[config.mk]
export PLATFORM = ihp-sg13g2
export DESIGN_NAME = reaction_timer_multi
export DESIGN_NICKNAME = d
export VERILOG_FILES = /design/src/rtl/reaction_timer_pkg.sv /design/src/rtl/reaction_timer_multi_lane.sv /design/src/rtl/reaction_timer_multi.sv
export SDC_FILE = /design/constraint.sdc
export NUM_CORES = 1
export LEC_CHECK = 0
export BUFFER_PORTS_ARGS = -buffer_cell sg13g2_buf_2
export CELL_PAD_IN_SITES_DETAIL_PLACEMENT = 1
export CELL_PAD_IN_SITES_GLOBAL_PLACEMENT = 1
export CORE_MARGIN = 30
export CORE_UTILIZATION = 50
export CTS_CLUSTER_DIAMETER = 40
export DETAILED_ROUTE_END_ITERATION = 10
export PLACE_DENSITY = 0.88
export REMOVE_ABC_BUFFERS = 1
export SKIP_LAST_GASP = 1
export SLEW_MARGIN = 20
export SYNTH_ARGS = -nofsm -noshare
export SYNTH_HDL_FRONTEND = slang
export SYNTH_HIERARCHICAL = 1
export SYNTH_SLANG_ARGS = --single-unit
[constraint.sdc]
create_clock -name Clk -period 3.81 [get_ports Clk]
set_clock_uncertainty 0.2 [all_clocks]
set_input_delay 0.5715 -clock Clk [delete_from_list [all_inputs] [get_ports Clk]]
set_output_delay 0.5715 -clock Clk [all_outputs]
set_load 0.01 [all_outputs]
[src/rtl/reaction_timer_pkg.sv]
`default_nettype none
// ============================================================================
//  Module      : reaction_timer_pkg
//  Description : Shared types for the multi-player reaction timer: FSM state
//                encoding, per-lane status encoding and a helper that sizes
//                the winner index.
//  Revision    : 1.0 - initial release
// ============================================================================
package reaction_timer_pkg;

   // Round sequencing states.
   typedef enum logic [2:0] {
      ST_IDLE        = 3'd0,
      ST_WAIT_MSG    = 3'd1,
      ST_RANDOM_WAIT = 3'd2,
      ST_MEASURE     = 3'd3,
      ST_RESULT_MSG  = 3'd4,
      ST_END_WAIT    = 3'd5
   } state_e;

   // Per-lane progress within one round. ACTIVE is zero so reset leaves
   // every lane without a cheat or slow flag.
   typedef enum logic [1:0] {
      LANE_ACTIVE = 2'd0,
      LANE_DONE   = 2'd1,
      LANE_CHEAT  = 2'd2,
      LANE_SLOW   = 2'd3
   } lane_status_e;

   // Width of the external Winner port.
   localparam int c_winner_w = 3;

   // Bits needed to index a player; a single player still needs one bit.
   function automatic int winner_idx_w(input int num_players);
      return (num_players > 1) ? $clog2(num_players) : 1;
   endfunction

endpackage
`default_nettype wire

[src/rtl/reaction_timer_multi_lane.sv]
`default_nettype none
// ============================================================================
//  Module      : reaction_lane
//  Description : One player lane: rising-edge press detector, round status
//                register and reaction-time latch, steered by phase strobes
//                from the round FSM. Next-state views are exported so the
//                top can decide transitions and the winner in the same cycle
//                the lane settles.
//  Revision    : 1.0 - initial release
// ============================================================================
module reaction_lane
   import reaction_timer_pkg::*;
#(
   parameter int TIME_W     = 10,
   parameter int SLOW_LIMIT = 1000
) (
   input  logic              clk,
   input  logic              rst,
   input  logic              i_start,
   input  logic              i_clear,
   input  logic              i_cheat_win,
   input  logic              i_measure,
   input  logic              i_slow_strike,
   input  logic [TIME_W-1:0] i_meas_cnt,
   output logic              o_press,
   output logic              o_cheat,
   output logic              o_slow,
   output logic [TIME_W-1:0] o_time,
   output logic              o_cheat_nx,
   output logic              o_settled_nx,
   output logic              o_done_nx,
   output logic [TIME_W-1:0] o_time_nx
);

   localparam logic [TIME_W-1:0] c_slow_time = TIME_W'(SLOW_LIMIT);

   logic              start_q, start_d;
   lane_status_e      status_q, status_d;
   logic [TIME_W-1:0] time_q, time_d;
   logic              press;

   // Next-state: clear opens a fresh round; only an ACTIVE lane can settle,
   // and the slow strike outranks a press landing on the same cycle.
   always_comb begin
      start_d  = i_start;
      press    = i_start & ~start_q;
      status_d = status_q;
      time_d   = time_q;
      if (i_clear) begin
         status_d = LANE_ACTIVE;
         time_d   = '0;
      end else if (status_q == LANE_ACTIVE) begin
         if (i_slow_strike) begin
            status_d = LANE_SLOW;
            time_d   = c_slow_time;
         end else if (i_cheat_win && press) begin
            status_d = LANE_CHEAT;
            time_d   = '0;
         end else if (i_measure && press) begin
            status_d = LANE_DONE;
            time_d   = i_meas_cnt;
         end
      end
   end

   // Lane state registers.
   always_ff @(posedge clk or posedge rst) begin
      if (rst) begin
         start_q  <= 1'b0;
         status_q <= LANE_ACTIVE;
         time_q   <= '0;
      end else begin
         start_q  <= start_d;
         status_q <= status_d;
         time_q   <= time_d;
      end
   end

   assign o_press      = press;
   assign o_cheat      = (status_q == LANE_CHEAT);
   assign o_slow       = (status_q == LANE_SLOW);
   assign o_time       = time_q;
   assign o_cheat_nx   = (status_d == LANE_CHEAT);
   assign o_settled_nx = (status_d != LANE_ACTIVE);
   assign o_done_nx    = (status_d == LANE_DONE);
   assign o_time_nx    = time_d;

endmodule
`default_nettype wire

[src/rtl/reaction_timer_multi.sv]
`default_nettype none
// ============================================================================
//  Module      : reaction_timer_multi
//  Description : Multi-player reaction timer. Arms a round on any press,
//                posts a wait message, holds a random delay, lights the LEDs
//                and timestamps each player's first press. Flags cheaters
//                and slow players, picks the winner and posts the result
//                over the LCDUpdate/LCDAck handshake.
//  Revision    : 1.0 - initial release
// ============================================================================
module reaction_timer_multi
   import reaction_timer_pkg::*;
#(
   parameter int NUM_PLAYERS = 2,
   parameter int TIME_W      = 10,
   parameter int RAND_W      = 13,
   parameter int LED_W       = 8,
   parameter int SLOW_LIMIT  = 1000,
   parameter int MIN_WAIT    = 100,
   parameter int END_WAIT    = 1000
) (
   input  logic                          Clk,
   input  logic                          Rst,
   input  logic [NUM_PLAYERS-1:0]        Start,
   input  logic [RAND_W-1:0]             RandomValue,
   input  logic                          LCDAck,
   output logic [LED_W-1:0]              LED,
   output logic [NUM_PLAYERS*TIME_W-1:0] ReactionTime,
   output logic [NUM_PLAYERS-1:0]        Cheat,
   output logic [NUM_PLAYERS-1:0]        Slow,
   output logic [c_winner_w-1:0]         Winner,
   output logic                          WinnerValid,
   output logic                          Wait,
   output logic                          LCDUpdate
);

   localparam int                IDX_W       = winner_idx_w(NUM_PLAYERS);
   localparam logic [TIME_W-1:0] c_slow_lim  = TIME_W'(SLOW_LIMIT);
   localparam logic [TIME_W-1:0] c_one_t     = TIME_W'(1);
   localparam logic [RAND_W-1:0] c_min_wait  = RAND_W'(MIN_WAIT);
   localparam logic [RAND_W-1:0] c_end_last  = RAND_W'(END_WAIT - 1);
   localparam logic [RAND_W-1:0] c_one_r     = RAND_W'(1);

   state_e                  state_q, state_d;
   logic [RAND_W-1:0]       wait_cnt_q, wait_cnt_d;
   logic [RAND_W-1:0]       wait_time_q, wait_time_d;
   logic [TIME_W-1:0]       meas_cnt_q, meas_cnt_d;
   logic [c_winner_w-1:0]   winner_q, winner_d;
   logic                    winner_valid_q, winner_valid_d;
   logic [LED_W-1:0]        led_q, led_d;
   logic                    wait_q, wait_d;
   logic                    lcd_update_q, lcd_update_d;

   // Phase strobes to the lanes.
   logic                    lane_clear;
   logic                    cheat_win;
   logic                    measure;
   logic                    slow_strike;

   // Lane views.
   logic [NUM_PLAYERS-1:0]  press;
   logic [NUM_PLAYERS-1:0]  cheat_nx;
   logic [NUM_PLAYERS-1:0]  settled_nx;
   logic [NUM_PLAYERS-1:0]  done_nx;
   logic [TIME_W-1:0]       time_nx [NUM_PLAYERS];

   // Winner search results.
   logic                    best_valid;
   logic [IDX_W-1:0]        best_idx;
   logic [TIME_W-1:0]       best_time;

   generate
      for (genvar i = 0; i < NUM_PLAYERS; i++) begin : g_lane
         reaction_lane #(
            .TIME_W     (TIME_W),
            .SLOW_LIMIT (SLOW_LIMIT)
         ) u_lane (
            .clk           (Clk),
            .rst           (Rst),
            .i_start       (Start[i]),
            .i_clear       (lane_clear),
            .i_cheat_win   (cheat_win),
            .i_measure     (measure),
            .i_slow_strike (slow_strike),
            .i_meas_cnt    (meas_cnt_q),
            .o_press       (press[i]),
            .o_cheat       (Cheat[i]),
            .o_slow        (Slow[i]),
            .o_time        (ReactionTime[i*TIME_W +: TIME_W]),
            .o_cheat_nx    (cheat_nx[i]),
            .o_settled_nx  (settled_nx[i]),
            .o_done_nx     (done_nx[i]),
            .o_time_nx     (time_nx[i])
         );
      end
   endgenerate

   // Winner: lowest time among lanes that will be DONE; strict compare in
   // ascending index order hands ties to the lowest index.
   always_comb begin
      best_valid = 1'b0;
      best_idx   = '0;
      best_time  = '0;
      for (int i = 0; i < NUM_PLAYERS; i++) begin
         if (done_nx[i] && (!best_valid || (time_nx[i] < best_time))) begin
            best_valid = 1'b1;
            best_idx   = IDX_W'(i);
            best_time  = time_nx[i];
         end
      end
   end

   // Round sequencer: next state, counters, lane strobes and result capture.
   always_comb begin
      state_d        = state_q;
      wait_cnt_d     = wait_cnt_q;
      wait_time_d    = wait_time_q;
      meas_cnt_d     = meas_cnt_q;
      winner_d       = winner_q;
      winner_valid_d = winner_valid_q;
      lane_clear     = 1'b0;
      cheat_win      = 1'b0;
      measure        = 1'b0;
      slow_strike    = 1'b0;

      case (state_q)
         ST_IDLE: begin
            if (|press) begin
               state_d        = ST_WAIT_MSG;
               lane_clear     = 1'b1;
               winner_d       = '0;
               winner_valid_d = 1'b0;
            end
         end
         ST_WAIT_MSG: begin
            if (LCDAck) begin
               wait_time_d = (RandomValue < c_min_wait) ? c_min_wait : RandomValue;
               wait_cnt_d  = '0;
               state_d     = ST_RANDOM_WAIT;
            end
         end
         ST_RANDOM_WAIT: begin
            cheat_win = 1'b1;
            if (&cheat_nx) begin
               state_d = ST_RESULT_MSG;
            end else if (wait_cnt_q == (wait_time_q - c_one_r)) begin
               meas_cnt_d = '0;
               state_d    = ST_MEASURE;
            end else begin
               wait_cnt_d = wait_cnt_q + c_one_r;
            end
         end
         ST_MEASURE: begin
            measure = 1'b1;
            if (meas_cnt_q == c_slow_lim) begin
               slow_strike = 1'b1;
               state_d     = ST_RESULT_MSG;
            end else if (&settled_nx) begin
               state_d = ST_RESULT_MSG;
            end else begin
               meas_cnt_d = meas_cnt_q + c_one_t;
            end
         end
         ST_RESULT_MSG: begin
            if (LCDAck) begin
               wait_cnt_d = '0;
               state_d    = ST_END_WAIT;
            end
         end
         ST_END_WAIT: begin
            if (wait_cnt_q == c_end_last) begin
               state_d = ST_IDLE;
            end else begin
               wait_cnt_d = wait_cnt_q + c_one_r;
            end
         end
         default: begin
            state_d = ST_IDLE;
         end
      endcase

      // Winner is captured from the lanes' settling values as RESULT_MSG is
      // entered so it is valid on the first result cycle.
      if ((state_d == ST_RESULT_MSG) && (state_q != ST_RESULT_MSG)) begin
         winner_d       = c_winner_w'(best_idx);
         winner_valid_d = best_valid;
      end

      led_d        = (state_d == ST_MEASURE) ? '1 : '0;
      wait_d       = (state_d == ST_WAIT_MSG) || (state_d == ST_RANDOM_WAIT);
      lcd_update_d = (state_d == ST_WAIT_MSG) || (state_d == ST_RESULT_MSG);
   end

   // Sequencer and output registers.
   always_ff @(posedge Clk or posedge Rst) begin
      if (Rst) begin
         state_q        <= ST_IDLE;
         wait_cnt_q     <= '0;
         wait_time_q    <= '0;
         meas_cnt_q     <= '0;
         winner_q       <= '0;
         winner_valid_q <= 1'b0;
         led_q          <= '0;
         wait_q         <= 1'b0;
         lcd_update_q   <= 1'b0;
      end else begin
         state_q        <= state_d;
         wait_cnt_q     <= wait_cnt_d;
         wait_time_q    <= wait_time_d;
         meas_cnt_q     <= meas_cnt_d;
         winner_q       <= winner_d;
         winner_valid_q <= winner_valid_d;
         led_q          <= led_d;
         wait_q         <= wait_d;
         lcd_update_q   <= lcd_update_d;
      end
   end

   assign LED         = led_q;
   assign Winner      = winner_q;
   assign WinnerValid = winner_valid_q;
   assign Wait        = wait_q;
   assign LCDUpdate   = lcd_update_q;

endmodule
`default_nettype wire

# Yosys cells after proc, flatten, opt, wreduce, memory -nomap -nowiden
# Cells that the tools add are included.
[classes] n_addsub=3 n_mul=0 n_div=0 magnitude_cmp=2 eq_ne=28 shifts=0 mux=57 bitwise_logic=4 reduce_logical=27
[op_table] operator="10-bit two-way mux" count=15
[op_table] operator="13-bit two-way mux" count=5
[op_table] operator="13-bit one-hot mux with 3 select lines" count=1
[op_table] operator="3-bit two-way mux" count=11
[op_table] operator="2-bit two-way mux" count=10
[op_table] operator="10-bit one-hot mux with 2 select lines" count=1
[op_table] operator="3-bit one-hot mux with 6 select lines" count=1
[op_table] operator="13-bit by 1-bit adder with 13-bit output (second input constant)" count=1
[op_table] operator="13-bit by 10-bit == test with 1-bit output (second input constant)" count=1
[op_table] operator="13-bit == test" count=1
[op_table] operator="13-bit by 7-bit < comparator with 1-bit output (second input constant)" count=1
[op_table] operator="13-bit by 1-bit subtractor with 13-bit output (second input constant)" count=1
[op_table] operator="2-bit == test (second input constant)" count=6
[op_table] operator="3-bit by 2-bit == test with 1-bit output (second input constant)" count=4
[op_table] operator="1-bit two-way mux" count=12
[op_table] operator="2-bit != test (second input constant)" count=6
[op_table] operator="10-bit by 1-bit adder with 10-bit output (second input constant)" count=1
[op_table] operator="10-bit == test (second input constant)" count=1
[op_table] operator="10-bit < comparator" count=1
[op_table] operator="5-bit AND reduction" count=2
[op_table] operator="2-bit nonzero test" count=5
[op_table] operator="3-bit == test (second input constant)" count=3
[op_table] operator="8-bit two-way mux" count=1
[op_table] operator="2-bit AND reduction" count=4
[op_table] operator="other kinds (13)" count=26
[totals] regBits=79 latchBits=0 ramBits=0 mem_bits_ro=0 inputBits=18 out_inout_bits=38 elab_cells=136 n_memories=0

# Longest topological paths before layout
# Gate-level depths: netlist (run 1).
[logic_depth] word_depth=17 depth_mapped=15 depth_no_buf=14

# By module
# The synthesis (run 1) kept the hierarchy.
[by_module_without_submodules] module="reaction_timer_multi" n_inst=1 cells_per_inst=397 area_each_um2=5684.0 seq_area_each_um2=2155.5
[by_module_without_submodules] module="reaction_lane" n_inst=2 cells_per_inst=78 area_each_um2=1262.8 seq_area_each_um2=636.9

# Least setup slack after synthesis (run 1)
# Ideal clock, no wire load.
[synth_timing] path_kind="flip-flop to flip-flop" startpoint="register state_q[1]" endpoint="register winner_q[0] (netlist: Winner[0])" setup_time_ns=0.134 arrival_ns=1.878 t_required_ns=3.476 slack_ns=1.598 stages_incl_launch_ff=14 path_buffers=0 synth_period_minus_slack_ns=2.212 cell_sequence="dfrbpq_1 -> nor2b_1 -> nor2b_1 -> or2_1 -> nand3_1 -> a221oi_1 -> nor2_1 -> nand2b_1 -> nand4_1 -> nor4_1 -> nor2_1 -> o21ai_1 -> o21ai_1 -> a22oi_1"
[synth_rtl] element="start, declared" line_no="reaction_timer_multi.sv:44" text="state_e state_q, state_d;"
[synth_rtl] element="start signal, assigned" line_no="reaction_timer_multi.sv:207" text="state_q <= state_d;"
[synth_rtl] element="end signal, assigned" line_no="reaction_timer_multi.sv:211" text="winner_q <= winner_d;"
[synth_rtl] element="end, declared" line_no="reaction_timer_multi.sv:48" text="logic [c_winner_w-1:0] winner_q, winner_d;"

==> impl_metrics.json, run 1 <==
{
  "setup_viol": 0,
  "routed-wl-metal3_mm": 8.461,
  "ys_seq_elements": 70,
  "ant_nets": 0,
  "p_leak_nw": 404.2,
  "yosysTopAreaCell": "dfrbpq_1",
  "worst_path_max_delay_cell": "and3_1",
  "synth_area_leaders": "dfrbpq_1 (42%), nor2_1 (5.0%), o21ai_1 (3.9%)",
  "wl_metal4_microns": 399,
  "grt_first_pass_wirelength_mm": 30.80,
  "maxSlewViolCount": 0,
  "nets": 648,
  "cts_buffer_depth": 2,
  "tightest_slew_ns": 0.4980,
  "die_h_microns": 188.1,
  "drive_gt1_share_pct": 14.73,
  "holdCritPathClass": "reg2reg",
  "fin_crit_sh_pct": 71.78,
  "min_period_ns": 2.735,
  "die_w_microns": 188.1,
  "yosysSeqAreaShare_pct": 41.77,
  "via_per_inst": 6.639,
  "dieArea_sq_um": 35400,
  "tapCellCount": 0,
  "grt_max_degree": 17,
  "ctsResizeCount": 0,
  "coreArea_sq_um": 15930,
  "wl_metal2_mm": 10.34,
  "post-dp-hpwl_mm": 14.90,
  "tns_ns": 0,
  "worstPathArrival_ns": 2.73,
  "path_cells": "nor2b_1 -> nand2_1 -> inv_1 -> buf_1 -> and3_1 -> and2_1 -> a221oi_1 -> nor2_1 -> nand2b_1 -> nand4_1 -> nor4_1 -> nor2_1 -> o21ai_1 -> o21ai_1 -> a22oi_1",
  "crit_path_start_kind": "register",
  "gr-total-overflow": 0,
  "cts.sinks": 70,
  "vias": 4236,
  "cts.clk_slew.worst_paths_ns": 0.03,
  "power_density_nw_per_um2": 348.4,
  "row_count": 33,
  "drt_wl_total_mm": 19.20,
  "fmax_mhz": 365.7,
  "end_kind": "register",
  "violations": "fanout limit",
  "crit_fanout": 8,
  "drtIter0Drc": 287,
  "ys_warn_count": 5,
  "htreeDepth": 4,
  "critPathRequiredTime_ns": 3.81,
  "antenna_cells": 0,
  "clk_latency_ns": 0.34,
  "syn_inst": 553,
  "power.total_mw": 3.144,
  "cts_inserted_buffers": 17,
  "cts_setup_buffers": 0,
  "avgRoutedWirePerCell_microns": 30.10,
  "portBuffers": 53,
  "outcome": "finished with violations",
  "hold_viol": 0,
  "area_delta_synth_final_pct": 9.901,
  "synth_top_area_share_pct": 41.77,
  "dr.pass1.iters": 4,
  "drv_fanout": 1,
  "critPathMaxStageDelay_ns": 0.23,
  "hold_buffers": 0,
  "crit_type": "reg2reg",
  "route.detailed.drc": 0,
  "cts_root_buf": "buf_4",
  "synth_cell_type_count": 39,
  "slew_headroom_pct": 80.14,
  "place_congestion": 0.5253,
  "cts_tree": "done",
  "antenna_found_initial": 0,
  "postSynthAreaPerCell_sq_um": 14.85,
  "grt_util_all_layers_pct": 7.376,
  "grt_pass1_vias": 4434,
  "max_cap_viol_count": 0,
  "rsz0062_at_grt": "false",
  "io_pins": 56,
  "ir_worst_vdd_mv": 3.532,
  "synth_area_sq_um": 8210,
  "start_util_pct": 51.55
}
==> report_power, final <==
group	total, mW	internal (mW)	switching, mW
Sequential	1.48	1.31	0.172
Combinational	1.11	0.462	0.653
Clock	0.547	0.324	0.223
==> sequential cells by signal, summed over array words and instances, names as in the netlist <==
signal                  count
WinnerValid                 1
LED                         1
meas_cnt_q                 10
Winner                      1
LCDUpdate                   1
Wait                        1
g_lane.u_lane/o_time       20
state_q                     3
g_lane.u_lane/status_q      4
wait_cnt_q                 13
g_lane.u_lane/start_q       2
wait_time_q                13
==> synth_stat cells <==
cell and n:
tielo 1, nand2_1 39, a21oi_1 34, buf_8 4, nor4_1 7, and2_1 17, buf_16 1, buf_4 6
nand4_1 14, inv_4 2, o21ai_1 35, nand3_1 18, nand2b_1 26, or3_1 3, or4_1 2, dfrbpq_1 70
nor2b_1 20, nor4_2 3, nand3b_1 5, nor3_2 2, and4_1 1, nand2b_2 2, xnor2_1 2, mux2_1 16
nor2_2 3, a21oi_2 10, and3_2 1, a22oi_1 13, and3_1 3, buf_2 2, nor2_1 56, nor3_1 27
inv_1 36, a21o_1 21, buf_1 17, or2_2 1, a221oi_1 15, or2_1 10, xor2_1 8
==> final cells by class <==
cell class / instances / area [sq um]
Fill cell: 1138 / 6904
Multi-Input combinational cell: 414 / 4188
Sequential cell: 70 / 3429
Timing Repair Buffer: 87 / 727.6
Clock buffer: 17 / 391.9
Inverter: 38 / 217.7
Clock inverter: 10 / 54.43
Tie cell: 2 / 14.52
==> kinds of logic (layout without fill, tap and decap cells) <==
| family | count (synthesis) | count (layout) | synth area share (%) |
|---|---|---|---|
| xor gates and xnor gates | 10 | 10 | 1.768 |
| muxes | 16 | 16 | 3.536 |
| DFF | 70 | 70 | 41.77 |
| buffers and inverters | 68 | 152 | 7.139 |
| and+or+nand+nor | 260 | 260 | 28.69 |
| other | 1 | 2 | 0.08840 |
| AOI/OAI and AO/OA | 128 | 128 | 17.01 |
==> worst max-delay path, delay by kind of cell, from the launching register on <==
kind | cells | cell delay (ns)
AOI/OAI and AO/OA | 4 | 0.30
DFF | 1 | 0.21
and+or+nand+nor | 9 | 1.53
buffers and inverters | 2 | 0.35
==> stage by stage <==
| stage | setup WS (ns) | cells | instance area (sq um) | hold WS [ns] | util (%) |
|---|---|---|---|---|---|
| CTS | 1.101 | 638 | 9023 | 0.1082 | 56.65 |
| detailed placement | 0.9771 | 611 | 8577 | 0.1023 | 53.85 |
| floorplan | 0.9826 | 524 | 7849 | 0.08596 | - |
| global placement | 1.076 | 611 | 8577 | 0.09601 | 53.85 |
| finish | 1.075 | 638 | 9023 | 0.1039 | 56.65 |
| global route | 0.8223 | 638 | 9023 | 0.1045 | 56.65 |
==> worst paths after layout <==
| kind | from | end | slack [ns] | cells past startpoint |
|---|---|---|---|---|
| setup / recovery | state_q[1] | Winner[0] | 1.08 | 15 |
| hold / removal | WinnerValid | WinnerValid | 0.10 | 2 |
| setup reg to reg | state_q[1] | Winner[0] | 1.08 | 15 |
| hold reg to reg | WinnerValid | WinnerValid | 0.10 | 2 |
| max in group asynchronous | Rst | wait_time_q[3] | 2.17 | 5 |
| min in group asynchronous | Rst | Winner[0] | 0.40 | 2 |
==> cell usage in the layout, fill, tap and decap left out, types with 3 or more instances in the layout <==
cell type  instances
o21ai_1           35
nand4_1           14
buf_2             53
nor3_1            27
buf_8             16
nor4_2             3
dfrbpq_1          70
a21oi_2           10
buf_1             34
a221oi_1          15
xor2_1             8
a21o_1            21
or2_1             10
and2_1            17
nand2b_1          26
nor4_1             7
or3_1              3
inv_1             46
mux2_1            16
a21oi_1           34
nor2_1            56
nor2b_1           20
nand2_1           39
nand3_1           18
nand3b_1           5
nor2_2             3
and3_1             3
a22oi_1           13
==> per-layer routing <==
metal,track usage (%),up-vias,part of all wire [%]
Metal4,0.03709,0,2.1
Metal2,19.05,2029,54
Metal1,-,2134,-
Metal3,11.28,73,44
Metal5,0,-,0
Power figures use the tool's default switching activity.
==> inputs of run 2 (changes only) <==
Settings changed: CORE_UTILIZATION 50 to 47, PLACE_DENSITY 0.88 to 0.83.
Clock period 3.81 ns to 2.9 ns, I/O delays scaled along.
==> run 2 against run 1 <==
Net effect: the flow still finishes with violations (fanout limit); hold slack got worse by 0.023 ns; cell count up 1.1%; sequential power is 31% higher; combinational power is 32% higher; clock-buffer cell count unchanged; worst setup slack worse by 0.79 ns; first-iteration DRC count fell by 15%; via count is 1.3% higher; sequential share of layout area is 0.29 points lower; utilization down 2.9 points.
==> impl_metrics.json, run 2 (synthesis results as in run 1) <==
{
  "holdWs_ns": 0.08144,
  "post-dp-hpwl_mm": 15.47,
  "timing.critical_path.buf_inv": 6,
  "ant_nets": 0,
  "grt_max_degree": 17,
  "cpMostUsedCell": "buf_1",
  "final_cell_mix": "dfrbpq_1 (70), nor2_1 (56), buf_2 (53)",
  "cts_inserted_buffers": 17,
  "fin_cells": 645,
  "ir_worst_vdd_mv": 11.04,
  "drive_gt1_share_pct": 14.57,
  "fmax_mhz": 381.9,
  "row_count": 34,
  "violations": "fanout limit",
  "area_delta_synth_final_pct": 10.74,
  "drt_wl_total_mm": 19.64,
  "largest_reg_flops": 20,
  "drtIter0Drc": 243,
  "final_area_sq_um": 9092,
  "max_cap_viol_count": 0,
  "worstPathArrival_ns": 2.63,
  "grt_util_all_layers_pct": 7.271,
  "end_kind": "register",
  "cts_root_buf": "buf_4",
  "crit_type": "in2reg",
  "vias": 4292,
  "critPathTopFamily": "buffers and inverters",
  "final_util_pct": 53.79,
  "tns_ns": 0,
  "dieArea_sq_um": 36930,
  "layout_commonest_cell": "dfrbpq_1",
  "cts_tree": "done",
  "cts_setup_buffers": 0,
  "antenna_found_initial": 0,
  "cts.sinks": 70,
  "cts_buffer_depth": 2,
  "place_congestion": 0.5274,
  "power_density_nw_per_um2": 453.0,
  "p_leak_nw": 462.5,
  "outcome": "finished with violations",
  "nets": 655,
  "crit_path_start_kind": "input port",
  "placed_area_sq_um": 8613,
  "drv_fanout": 1,
  "min_period_ns": 2.619,
  "grt_pass1_vias": 4519,
  "worst_path_max_delay_cell": "dlygate4sd3_1",
  "via_per_inst": 6.654,
  "grt_first_pass_wirelength_mm": 30.94,
  "antenna_cells": 0,
  "tapCellCount": 0,
  "tightest_slew_ns": 0.4289,
  "slew_headroom_pct": 82.90,
  "fin_crit_sh_pct": 90.30,
  "crit_fanout": 7,
  "holdCritPathClass": "in2reg",
  "path_cells": "dlygate4sd3_1 -> buf_2 -> nand2b_2 -> inv_4 -> o21ai_1 -> nor2_1 -> buf_1 -> or2_1 -> a21oi_1 -> and2_1 -> nand2b_1 -> buf_1 -> buf_1 -> or3_1 -> mux2_1 -> nand4_1",
  "coreArea_sq_um": 16900,
  "cts.clk_slew.worst_paths_ns": 0.03,
  "critPathMaxStageDelay_ns": 0.35,
  "die_w_microns": 192.2,
  "io_pins": 56,
  "maxSlewViolCount": 0,
  "portBuffers": 53,
  "rsz0062_at_grt": "false",
  "setup_viol": 0,
  "avgRoutedWirePerCell_microns": 30.45,
  "critPathRequiredTime_ns": 2.91,
  "die_h_microns": 192.2,
  "route.detailed.drc": 0,
  "htreeDepth": 4,
  "start_util_pct": 48.57,
  "gr-total-overflow": 0,
  "placedCellCount": 616,
  "dr.pass1.iters": 4,
  "clk_latency_ns": 0.34,
  "hold_viol": 0
}
==> run 2: through the flow <==
stage / total power [mW] / setup WS (ns)
after global routing: 4.352 / 0.1419
after floorplan: 2.881 / 0.2091
after global placement: 3.321 / 0.4062
after detailed placement: 3.402 / 0.3176
final: 4.119 / 0.2814
after CTS: 4.126 / 0.2868
==> run 2: area by class of cell <==
class	instances	area, sq um
fillers	1202	7811
clock buffers	17	391.9
inverters	38	217.7
tie cells	2	14.52
repair buffers	94	796.5
clock inverters	10	54.43
multi-input cells	414	4188
flip-flops and latches	70	3429
==> run 2: repair_timing <==
item / in CTS / in global routing
resized for setup: 0 / 0
hold endpoints to repair: 2 / 0
hold buffers: 2 / 0
==> run 2: path summary, 6_finish.rpt <==
kind,to,depth (start not counted),start,slack (ns)
max in group asynchronous,wait_time_q[1],4,Rst,1.77
hold reg to reg,Winner[0],2,Winner[0],0.11
min in group asynchronous,g_lane[1].u_lane/o_time[9],2,Rst,0.25
setup reg to reg,wait_cnt_q[2],15,state_q[1],0.37
hold / removal,wait_time_q[0],3,RandomValue[0],0.08
setup / recovery,wait_cnt_q[2],16,Start[1],0.28
==> run 2: worst reg2reg max path, delay by kind of cell, from the launching register on <==
family | cells | stage delay [ns]
buffers and inverters | 5 | 0.77
DFF | 1 | 0.21
muxes | 1 | 0.12
and+or+nand+nor | 8 | 1.06
AOI/OAI and AO/OA | 1 | 0.07
==> run 2: power breakdown <==
group          switching, mW  total (mW)  internal (mW)
sequential             0.228        1.94           1.71
combinational          0.856        1.47          0.612
clock                  0.284       0.710          0.426
total                   1.37        4.12           2.75
==> run 2: layer usage <==
metal / vias up / track usage [%] / wire [microns]
Metal2: 2049 / 17.96 / 10150
Metal1: 2149 / - / -
Metal3: 90 / 11.73 / 9021
Metal4: 4 / 0.06030 / 447
Metal5: - / 0 / 15
==> inputs of run 3 (changes only) <==
Settings changed: CORE_UTILIZATION 47 to 48, CTS_BUF_LIST set to sg13g2_buf_8, GPL_TIMING_DRIVEN set to 0, PLACE_DENSITY 0.83 to 0.85.
==> run 3 against run 2 <==
Net effect: the run still ends with fanout limit unresolved; power increased by 1.7%; die area down 1.4%; maximum frequency fell by 5.8%; utilization up 1.3 points; highest routed layer unchanged; cell count grew 1.9%; non-clock buffer count up 12; critical path depth decreased by 1; largest cell class unchanged; critical path type is now reg2reg; clock power rose by 3%.
==> impl_metrics.json, run 3 (synthesis results as in run 1) <==
{
  "outcome": "finished with violations",
  "violations": "fanout limit",
  "final-seq-area_sq_um": 3429,
  "dieArea_sq_um": 36400,
  "crit_path_start_kind": "register",
  "ant_nets": 0,
  "max_cap_viol_count": 0,
  "drtIter0Drc": 210,
  "fmax_mhz": 359.9,
  "hp-start": "Start[1]",
  "p_leak_nw": 442.5,
  "io_pins": 56,
  "grt_max_degree": 17,
  "layout_commonest_cell": "dfrbpq_1",
  "place_congestion": 0.5189,
  "grt_util_all_layers_pct": 7.418,
  "cts.clk_slew.worst_paths_ns": 0.03,
  "crit_fanout": 8,
  "die_h_microns": 190.8,
  "r2r_setup_slack_ns": 0.12,
  "cts_root_buf": "buf_8",
  "via_per_inst": 6.808,
  "multi_input_area_sq_um": 4215,
  "gr-total-overflow": 0,
  "area_delta_synth_final_pct": 12.22,
  "worst_path_max_delay_cell": "dfrbpq_1",
  "cts.sinks": 70,
  "start_util_pct": 49.11,
  "worstReg2RegStart": "state_q[1]",
  "cts_inserted_buffers": 17,
  "hold_depth": 1,
  "critPathTopFamily": "simple AND/OR/NAND/NOR gates",
  "drt_wl_total_mm": 20.33,
  "crit_type": "reg2reg",
  "min_period_ns": 2.779,
  "fin_crit_sh_pct": 95.82,
  "drive_gt1_share_pct": 15.98,
  "hold_path_end": "g_lane[1].u_lane/start_q",
  "grt_pass1_vias": 4609,
  "hold_viol": 0,
  "slew_headroom_pct": 86.39,
  "htreeDepth": 4,
  "drv_fanout": 1,
  "tapCellCount": 0,
  "route.detailed.drc": 0,
  "vias": 4473,
  "portBuffers": 53,
  "coreArea_sq_um": 16720,
  "final_area_sq_um": 9214,
  "worst-r2r-cell-count": 15,
  "final_cell_mix": "dfrbpq_1 (70), buf_2 (58), nor2_1 (56)",
  "nFillCells": 1188,
  "setup_viol": 0,
  "nets": 667,
  "critPathMaxStageDelay_ns": 0.23,
  "antenna_found_initial": 0,
  "largest_reg_flops": 20,
  "path_cells": "nor2b_1 -> nor2b_2 -> buf_2 -> buf_1 -> or2_1 -> nand3_1 -> a221oi_1 -> nor2_1 -> nand2b_1 -> nand4_1 -> nor4_2 -> nor2_1 -> o21ai_1 -> o21ai_1 -> a22oi_1",
  "worstPathArrival_ns": 2.66,
  "r2r-end": "Winner[0]",
  "cts_tree": "done",
  "pre_cts_ws_ns": -0.2270,
  "clk_latency_ns": 0.23,
  "die_w_microns": 190.8,
  "avgRoutedWirePerCell_microns": 30.95,
  "holdCritPathClass": "in2reg",
  "end_kind": "register",
  "row_count": 34,
  "ir_worst_vdd_mv": 4.700,
  "power_density_nw_per_um2": 454.7,
  "rsz0062_at_grt": "true",
  "antenna_cells": 0,
  "critPathRequiredTime_ns": 2.78,
  "post-dp-hpwl_mm": 15.73,
  "maxSlewViolCount": 0,
  "dr.pass1.iters": 4,
  "worst_slack_ns": 0.1213,
  "hold_buffers": 0,
  "tightest_slew_ns": 0.3412,
  "timing.critical_path.buf_inv": 2,
  "grt_first_pass_wirelength_mm": 31.33,
  "placed_area_sq_um": 8664,
  "cts_buffer_depth": 2
}
[run 3: cell count changes in the layout (fill, tap and decap cells not counted), sizes merged]
cell         before  now
buf             109  123
dlygate4sd3       2    0
[run 3: worst reg2reg max path: stages, from the launching register on]
cell,delay (ns)
dfrbpq_1,0.23
nor2b_1,0.18
nor2b_2,0.19
buf_2,0.17
buf_1,0.19
or2_1,0.14
nand3_1,0.19
a221oi_1,0.22
nor2_1,0.12
nand2b_1,0.07
nand4_1,0.22
nor4_2,0.18
nor2_1,0.08
o21ai_1,0.05
o21ai_1,0.10
a22oi_1,0.10
[run 3: final cells by class]
cell class / count / area share, %
clock inverter: 10 / 0.5908
clock buffer: 17 / 4.352
tie: 2 / 0.1575
sequential: 70 / 37.22
multi-input combinational: 414 / 45.75
timing repair buffer: 106 / 9.571
inverter: 38 / 2.363
[run 3: through the flow]
stage | setup TNS [ns] | hold slack, ns | util, % | cells | total power, mW
after CTS | 0 | 0.08886 | 54.67 | 652 | 4.171
after floorplan | 0 | 0.08596 | - | 524 | 2.881
after detailed placement | -1.889 | 0.1035 | 51.82 | 623 | 3.421
final | 0 | 0.1024 | 55.11 | 657 | 4.189
after global placement | -12.71 | 0.09624 | 49.83 | 577 | 3.274
after global routing | -0.1260 | 0.07560 | 55.11 | 657 | 4.408
[run 3: per-layer routing]
metal | routed length [microns] | GRT usage (%) | vias to the layer above
Metal3 | 8857 | 11.58 | 132
Metal5 | 119 | 0 | -
Metal1 | - | - | 2185
Metal4 | 778 | 0.1344 | 6
Metal2 | 10580 | 18.76 | 2150
[run 3: how the worst max path moves through the flow]
stage	from	end	slack, ns	cells after the start
after floorplan	Start[0]	wait_cnt_q[10]	0.21	10
after global placement	Start[1]	wait_cnt_q[8]	-0.78	11
after detailed placement	Start[0]	wait_cnt_q[9]	-0.23	17
after CTS	state_q[1]	Winner[0]	0.03	17
after global routing	state_q[1]	Winner[0]	-0.09	15
final	state_q[1]	Winner[0]	0.12	15
[run 3: timing repair]
item | in CTS | in global routing
cloned | 0 | 0
setup buffers | 2 | 5
hold endpoints to repair | 0 | 0
pin swaps | 1 | 1
endpoints found under the setup margin | 9 | 10
gates resized for setup | 2 | 8
[run 3: power by group]
group / switching, mW / internal, mW
combinational: 0.886 / 0.635
clock: 0.291 / 0.437
sequential: 0.226 / 1.71
